[src/rtl/onehot_grant_decoder.sv]
// Turns an encoded index (plus a None flag) into a one-hot grant held for HOLD cycles,
// followed by a GAP-cycle guard before the next code is accepted.
module onehot_grant_decoder #(
  parameter int unsigned N_OUT = 8,
  parameter int unsigned IDX_W = 3,
  parameter int unsigned HOLD  = 2,
  parameter int unsigned GAP   = 1,
  parameter int unsigned CNT_W = 8
) (
  input  logic             clk,
  input  logic             rst,
  input  logic             in_valid,
  output logic             in_ready,
  input  logic [IDX_W-1:0] I,
  input  logic             None,
  output logic [N_OUT-1:0] O,
  output logic             O_valid,
  output logic             none_seen,
  output logic             err,
  output logic [CNT_W-1:0] grant_cnt
);

  localparam int unsigned HG_MAX = (HOLD > GAP) ? HOLD : GAP;
  localparam int unsigned TMR_W  = (HG_MAX > 1) ? $clog2(HG_MAX) : 1;

  localparam logic [TMR_W-1:0] HOLD_LD = TMR_W'(HOLD - 1);
  localparam logic [TMR_W-1:0] GAP_LD  = TMR_W'((GAP > 0) ? GAP - 1 : 0);
  localparam logic [IDX_W:0]   N_OUT_L = (IDX_W+1)'(N_OUT);

  localparam logic [1:0] S_IDLE  = 2'd0;
  localparam logic [1:0] S_DRIVE = 2'd1;
  localparam logic [1:0] S_GAP   = 2'd2;

  logic [1:0]       state_q, state_d;
  logic [TMR_W-1:0] tmr_q, tmr_d;
  logic [N_OUT-1:0] o_q, o_d;
  logic             ov_q, ov_d;
  logic             none_q, none_d;
  logic             err_q, err_d;
  logic [CNT_W-1:0] gcnt_q, gcnt_d;
  logic             idx_bad;

  assign idx_bad = {1'b0, I} >= N_OUT_L;

  // Ready comes from registered state only; held low while reset is asserted.
  assign in_ready  = (state_q == S_IDLE) & ~rst;
  assign O         = o_q;
  assign O_valid   = ov_q;
  assign none_seen = none_q;
  assign err       = err_q;
  assign grant_cnt = gcnt_q;

  always_ff @(posedge clk or posedge rst) begin
    if (rst) begin
      state_q <= S_IDLE;
      tmr_q   <= '0;
      o_q     <= '0;
      ov_q    <= 1'b0;
      none_q  <= 1'b0;
      err_q   <= 1'b0;
      gcnt_q  <= '0;
    end else begin
      state_q <= state_d;
      tmr_q   <= tmr_d;
      o_q     <= o_d;
      ov_q    <= ov_d;
      none_q  <= none_d;
      err_q   <= err_d;
      gcnt_q  <= gcnt_d;
    end
  end

  always_comb begin
    state_d = state_q;
    tmr_d   = tmr_q;
    o_d     = o_q;
    ov_d    = ov_q;
    none_d  = 1'b0;
    err_d   = 1'b0;
    gcnt_d  = gcnt_q;

    case (state_q)
      S_IDLE: begin
        // None takes priority over the index, so an out-of-range I is ignored then.
        if (in_valid) begin
          if (None) begin
            none_d = 1'b1;
          end else if (idx_bad) begin
            err_d = 1'b1;
          end else begin
            o_d     = N_OUT'(1) << I;
            ov_d    = 1'b1;
            tmr_d   = HOLD_LD;
            state_d = S_DRIVE;
          end
        end
      end
      S_DRIVE: begin
        if (tmr_q == '0) begin
          o_d  = '0;
          ov_d = 1'b0;
          if (~&gcnt_q) gcnt_d = gcnt_q + 1'b1;
          if (GAP > 0) begin
            tmr_d   = GAP_LD;
            state_d = S_GAP;
          end else begin
            state_d = S_IDLE;
          end
        end else begin
          tmr_d = tmr_q - 1'b1;
        end
      end
      S_GAP: begin
        if (tmr_q == '0) state_d = S_IDLE;
        else             tmr_d   = tmr_q - 1'b1;
      end
      default: begin
        o_d     = '0;
        ov_d    = 1'b0;
        state_d = S_IDLE;
      end
    endcase
  end

endmodule

[config.mk]
export PLATFORM = asap7
export DESIGN_NAME = onehot_grant_decoder
export DESIGN_NICKNAME = d
export VERILOG_FILES = /design/src/rtl/onehot_grant_decoder.sv
export SDC_FILE = /design/constraint.sdc
export NUM_CORES = 1
export LEC_CHECK = 0
export BUFFER_PORTS_ARGS = -buffer_cell BUFx3_ASAP7_75t_R
export CAP_MARGIN = 10
export CORE_UTILIZATION = 46
export CORNER = TC
export CTS_CLUSTER_DIAMETER = 30
export DETAILED_ROUTE_END_ITERATION = 8
export GPL_ROUTABILITY_DRIVEN = 0
export PLACE_DENSITY_LB_ADDON = 0.05
export SYNTH_ARGS = -nofsm -noshare
export SYNTH_HDL_FRONTEND = slang
export SYNTH_SLANG_ARGS = --single-unit
[constraint.sdc]
# times in ps, capacitances in fF
create_clock -name clk -period 320 [get_ports clk]
set_clock_uncertainty 20 [all_clocks]
set_input_delay 80 -clock clk [delete_from_list [all_inputs] [get_ports clk]]
set_output_delay 80 -clock clk [all_outputs]
set_load 2 [all_outputs]
==> results of run 1 <==
## cells in the final DEF, fill, tap and decap left out, types with 3 or more instances in the layout
master                   count
BUFx3_ASAP7_75t_R           27
INVx1_ASAP7_75t_R           25
XNOR2x2_ASAP7_75t_R          3
AO21x1_ASAP7_75t_R          12
OAI21x1_ASAP7_75t_R          4
OR4x1_ASAP7_75t_R            7
TIEHIx1_ASAP7_75t_R         21
AND3x1_ASAP7_75t_R           4
BUFx2_ASAP7_75t_R            4
OR3x1_ASAP7_75t_R            5
DFFASRHQNx1_ASAP7_75t_R     21
AND5x1_ASAP7_75t_R           5
NAND2x1_ASAP7_75t_R          6
NOR2x1_ASAP7_75t_R           5
## critical path, cell delays in order, from the launching register on
cell	delay [ps]
DFFASRHQNx1_ASAP7_75t_R	76
NAND2x1_ASAP7_75t_R	38
NOR2x1_ASAP7_75t_R	17
BUFx3_ASAP7_75t_R	22
## cell usage after synthesis (2+ instances only)
| master | instances | share of area, % |
|---|---|---|
| INVx1_ASAP7_75t_R | 25 | 6.7 |
| DFFASRHQNx1_ASAP7_75t_R | 21 | 49 |
| AO21x1_ASAP7_75t_R | 12 | 6.5 |
| OR4x1_ASAP7_75t_R | 7 | 4.4 |
| NAND2x1_ASAP7_75t_R | 6 | 3.2 |
| AND5x1_ASAP7_75t_R | 5 | 3.6 |
| NOR2x1_ASAP7_75t_R | 5 | 2.7 |
| OR3x1_ASAP7_75t_R | 5 | 2.7 |
| AND3x1_ASAP7_75t_R | 4 | 2.2 |
| OAI21x1_ASAP7_75t_R | 4 | 2.9 |
| BUFx2_ASAP7_75t_R | 3 | 1.3 |
| XNOR2x2_ASAP7_75t_R | 3 | 3.0 |
| AND4x1_ASAP7_75t_R | 2 | 1.3 |
| OA211x2_ASAP7_75t_R | 2 | 1.4 |
| OA21x2_ASAP7_75t_R | 2 | 1.3 |
| OR2x2_ASAP7_75t_R | 2 | 1.1 |
| OR5x1_ASAP7_75t_R | 2 | 1.4 |
## layout make-up
class,instances,area [um^2],share of cell area (%)
flip-flops and latches,21,7.961,38.64
well taps,42,1.225,5.945
multi-input cells,66,6.707,32.55
repair buffers,27,2.362,11.46
inverters,25,1.094,5.308
clock buffers,4,0.2916,1.415
tie cells,22,0.9623,4.671
## state kept, by name, indices dropped and copies added, names as in the netlist
name / cells
none_seen: 1
state_q: 2
O: 8
O_valid: 1
grant_cnt: 8
tmr_q: 1
## through the flow
stage	setup slack (ps)	hold WS, ps	util [%]
6_report	19.49	20.76	61.73
4_1_cts	18.01	19.66	61.73
2_1_floorplan	64.52	34.75	-
3_3_place_gp	59.05	37.58	60.86
5_1_grt	8.800	18.64	61.73
3_5_place_dp	56.39	37.72	60.86
## kinds of logic (layout without fill, tap and decap cells)
kind of cell,count (synthesis),count (layout),synth area share (%)
xor+xnor,3,3,2.957
flops,21,21,48.92
simple gates,40,40,23.92
other cells,2,22,0.5376
buf+inv,30,56,9.319
compound gates,23,23,14.34
## routing by layer
| layer | part of all wire [%] | track usage (%) | vias to the layer above | routed length (um) |
|---|---|---|---|---|
| M7 | 0 | 0 | - | 0 |
| M4 | 9.6 | 2.322 | 20 | 28 |
| M6 | 0 | 0 | 0 | 0 |
| M3 | 44 | 10.87 | 70 | 129 |
| M1 | - | - | 470 | - |
| M2 | 40 | 14.56 | 632 | 117 |
| M5 | 5.2 | 2.762 | 0 | 15 |
## final timing paths
check / from / endpoint / slack, ps / depth (start not counted)
min reg2reg: O[0]$_DFFE_PP0P_ / O[0]$_DFFE_PP0P_ / 35 / 1
min in group asynchronous: rst / O_valid$_DFFE_PP0P_ / 49 / 2
min: in_valid / none_seen$_DFF_PP0_ / 21 / 2
max in group asynchronous: rst / grant_cnt[6]$_DFFE_PP0P_ / 197 / 2
max: state_q[0]$_DFFE_PP0P_ / in_ready / 19 / 3
max reg2reg: state_q[1]$_DFFE_PP0P_ / O[3]$_DFFE_PP0P_ / 56 / 4
## power by group
part	internal, mW	switching, mW
clock network	0.0128	0.0234
logic	0.0822	0.0872
registers	0.103	0.0252
==> run_results.csv, run 1 <==
group,metric,value,unit
run_status,outcome,"finished clean",
cells_and_area,fin_cells,207,
synthesis,postSynthAreaPerCell,0.1367,um^2
floorplan,die_height,7.947,um
sta,post-route-min-period,300.5,ps
setup_path,cp_data_arrival_time,201,ps
sta,final.period_utilization,93.91,%
setup_path,cp_data_required_time,220,ps
sta,final_hold_viol_count,0,
synthesis,yosys.cell_types.count,26,
cts,clk_latency,47,ps
global_route,grt_max_degree,22,
synthesis,ys_seq_elements,21,
global_route,grt_util_all_layers,6.144,%
synthesis,post_synth_inst_count,119,
placed_design,inst_count_dp,203,
route,route.detailed.vias_per_inst,5.758,
flow_run,timing.max_cap.violations,0,
setup_path,crit_fanout,6,
synthesis,syn-cell-area,16.27,um^2
route,wl,291,um
sta,grt_setup_unrepaired,"no",
sta,report.final.slew_viol_count,0,
floorplan,num_rows,21,
route,via_count,1192,
route,drt_pass1_iterations,2,
synthesis,synth_sequential_area_ratio,48.92,%
route,detail_route.drc_violations,0,
cts,post-cts-setup-buffers,0,
worst_hold_path,hold_path_class,"in2reg",
sta,max-slew-margin-rel,45.48,%
cells_and_area,final.fill_count,205,
cells_and_area,design_area,20.60,um^2
cts,clock_path_buffers,2,
sta,finalSetupViolations,0,
placed_design,dpl.hpwl,226.2,um
setup_path,category_of_the_worst_setup_path_launch_point,"flip-flop",
placed_design,buffer_ports.inserted,25,
global_route,global_route.overflow_total,0,
synthesis,ys_async_sr_fraction,100.0,%
power_and_ir_drop,power-per-cell-area,16180,nW/um^2
sta,setup_tns,0,ps
floorplan,core_region_area,33.37,um^2
cells_and_area,nets,173,
placed_design,postPlaceCellArea,20.31,um^2
power_and_ir_drop,irDropWorstVdd,0.007257,V
cts,tritoncts.num_buffers,3,
cts,master_cell_of_the_clock_root_buffer,"BUFx2_ASAP7_75t_R",
floorplan,floorplan.initialDensity,48.75,%
route,wl_per_cell,1.406,um
synthesis,postSynth.topFlopCell,"DFFASRHQNx1_ASAP7_75t_R",
setup_path,setup.worst_path.end_class,"output port",
synthesis,ys_warn_count,1,
cts,cts_hold_buffers,0,
cells_and_area,n_antenna_cell,0,
setup_path,critPathKind,"reg2out",
cts,cts_tree,"built",
cts,cts.sinks,21,
floorplan,chipWidth,7.947,um
cts,cts.htree.levels,1,
power_and_ir_drop,totalPowerFinal,0.3333,mW
sta,maxClockFrequency,3328,MHz
power_and_ir_drop,total_leakage_power,14.03,nW
global_route,grt_pass1_vias,1095,
cts,cts-resized-gates,0,
floorplan,boundaryPins,27,
floorplan,design.die.area,63.15,um^2
route,drt.antenna.violating_nets,0,
global_route,grt_first_pass_wirelength,482,um
cts,clkTransAtPathRegs,36,ps
sta,worstMarginPinSlew,174.5,ps
cells_and_area,area_growth,26.61,%
cells_and_area,drive_above_1_share,25.45,%
route,detail_route.iter0.violations,62,
(Power assumes the default switching activity.)
==> run 2, diff against run 1 <==
BUFFER_PORTS_ARGS = default   (was -buffer_cell BUFx3_ASAP7_75t_R)
DONT_BUFFER_PORTS = 1   (was default)
==> run 2 against run 1 <==
Combinational power is 20% lower. Sequential cell count stayed put. Routed wire length is 4.5% lower. Sequential power hardly changed. Final cell count is 12% lower.
==> run_results.csv, run 2 (synthesis gave the netlist of run 1 again) <==
group,metric,value,unit
run_status,outcome,"finished clean",
worst_hold_path,hold-path-cell-count,1,
cells_and_area,design_area,18.50,um^2
cts,clk_latency,46,ps
global_route,grt_first_pass_wirelength,450,um
setup_path,r2r_end,"O[3]$_DFFE_PP0P_",
global_route,grt_util_all_layers,5.607,%
worst_hold_path,timing.hold.worst.start,"in_valid",
sta,report.final.slew_viol_count,0,
floorplan,core_region_area,33.37,um^2
power_and_ir_drop,cellInternalPower,0.1716,mW
route,drt_pass1_iterations,2,
cts,cts_hold_buffers,0,
setup_path,crit_path_start,"state_q[0]$_DFFE_PP0P_",
setup_path,cp_data_arrival_time,203,ps
sta,final_hold_viol_count,0,
sta,finalSetupViolations,0,
power_and_ir_drop,clock_power_share,11.8,%
setup_path,worst_path_max_delay_cell,"DFFASRHQNx1_ASAP7_75t_R",
route,wl_per_cell,1.519,um
setup_path,critPathKind,"reg2out",
setup_path,max_stage_delay,85,ps
cts,master_cell_of_the_clock_root_buffer,"BUFx2_ASAP7_75t_R",
sta,maxClockFrequency,3300,MHz
power_and_ir_drop,power_switching,0.1285,mW
power_and_ir_drop,power.share.combinational,45.0,%
power_and_ir_drop,irDropWorstVdd,0.007153,V
cts,cts.htree.levels,1,
cts,cts-resized-gates,0,
sta,max-slew-margin-rel,46.80,%
cts,cts_tree,"built",
power_and_ir_drop,power-per-cell-area,16220,nW/um^2
cts,clock_path_buffers,2,
cts,post-cts-setup-buffers,0,
sta,grt_setup_unrepaired,"no",
cells_and_area,layout.cells.most_common,"INVx1_ASAP7_75t_R",
cells_and_area,area_growth,13.71,%
route,via_count,1100,
sta,worstMarginPinSlew,170.2,ps
setup_path,path_cells,"NAND2x1, BUFx3, NOR2x1",
setup_path,crit_fanout,7,
floorplan,floorplan.initialDensity,48.75,%
sta,worst_setup_margin,16.96,ps
worst_hold_path,hold_path_class,"in2reg",
cts,tritoncts.num_buffers,3,
floorplan,num_rows,21,
cts,clkTransAtPathRegs,34,ps
setup_path,setup.worst_path.end_class,"output port",
placed_design,dpl.hpwl,217.6,um
cells_and_area,n_antenna_cell,0,
cts,cts.sinks,21,
sta,setup_tns,0,ps
route,detail_route.iter0.violations,34,
route,drt.antenna.violating_nets,0,
floorplan,design.die.area,63.15,um^2
floorplan,boundaryPins,27,
sta,post-route-min-period,303.0,ps
setup_path,cp_data_required_time,220,ps
floorplan,die_height,7.947,um
setup_path,r2r.worst_path.cells,4,
setup_path,category_of_the_worst_setup_path_launch_point,"flip-flop",
power_and_ir_drop,switching_share,42.81,%
global_route,grt_max_degree,22,
placed_design,place_worst_setup_slack,53.32,ps
route,route.detailed.vias_per_inst,6.011,
power_and_ir_drop,total_leakage_power,10.66,nW
global_route,grt_pass1_vias,985,
cells_and_area,nets,149,
worst_hold_path,hold_path_end,"none_seen$_DFF_PP0_",
route,detail_route.drc_violations,0,
placed_design,buffer_ports.inserted,0,
cells_and_area,drive_above_1_share,12.77,%
floorplan,chipWidth,7.947,um
setup_path,critical_path.reg2reg.startpoint,"state_q[1]$_DFFE_PP0P_",
setup_path,reg2reg_slack,48,ps
flow_run,timing.max_cap.violations,0,
route,wl,278,um
power_and_ir_drop,register_share_of_total_power,43.1,%
sta,final.period_utilization,94.70,%
global_route,global_route.overflow_total,0,
placed_design,postPlaceCellArea,18.21,um^2
cells_and_area,leading_cell_types_in_the_layout_fill_and_taps_excluded,"25 x INVx1_ASAP7_75t_R, 21 x DFFASRHQNx1_ASAP7_75t_R, 21 x TIEHIx1_ASAP7_75t_R",
## run 2: cell count changes in the layout (fill, tap and decap cells not counted)
cell and change:
BUFx3_ASAP7_75t_R -24
## run 2: layout make-up
| class | count | area (um^2) |
|---|---|---|
| clock buffer | 4 | 0.2916 |
| multi-input combinational | 66 | 6.707 |
| fill | 182 | 14.87 |
| timing repair buffer | 3 | 0.2624 |
| inverter | 25 | 1.094 |
| tie | 22 | 0.9623 |
| tap | 42 | 1.225 |
| sequential | 21 | 7.961 |
## run 2: worst max-delay path by stage
stage,end,slack (ps),depth (start not counted)
after global placement,O[3]$_DFFE_PP0P_,58,4
after global routing,in_ready,9,3
final,in_ready,17,3
after detailed placement,O[3]$_DFFE_PP0P_,53,4
after floorplan,grant_cnt[7]$_DFFE_PP0P_,65,4
after CTS,in_ready,16,3
## run 2: power by group through the flow
| stage | Combinational (mW) | Clock (mW) | Sequential [mW] |
|---|---|---|---|
| floorplan | 0.124 | 0 | 0.127 |
| global placement | 0.134 | 0 | 0.132 |
| detailed placement | 0.135 | 0 | 0.132 |
| CTS | 0.136 | 0.0363 | 0.130 |
| global route | 0.142 | 0.0385 | 0.132 |
| finish | 0.135 | 0.0355 | 0.129 |
## run 2: per-layer routing
| metal | routed length, um | GRT usage [%] | vias to the layer above |
|---|---|---|---|
| M1 | - | - | 422 |
| M2 | 108 | 13.85 | 595 |
| M3 | 121 | 9.874 | 65 |
| M4 | 33 | 2.596 | 18 |
| M5 | 15 | 1.487 | 0 |
| M6 | 0 | 0 | 0 |
| M7 | 0 | 0 | - |
## run 2: metrics by stage
step | utilization (%) | instances | hold WS, ps | total power [mW]
2_1_floorplan | - | 139 | 34.75 | 0.2515
3_3_place_gp | 54.57 | 179 | 37.43 | 0.2663
3_5_place_dp | 54.57 | 179 | 37.39 | 0.2674
4_1_cts | 55.44 | 183 | 5.872 | 0.3018
5_1_grt | 55.44 | 183 | 2.867 | 0.3124
6_report | 55.44 | 183 | 6.813 | 0.3001
## run 2: critical path, delay by kind of cell (launching register included)
kind,cells,cell delay [ps]
flip-flops,1,85
AND/OR/NAND/NOR,2,45
buffers and inverters,1,27
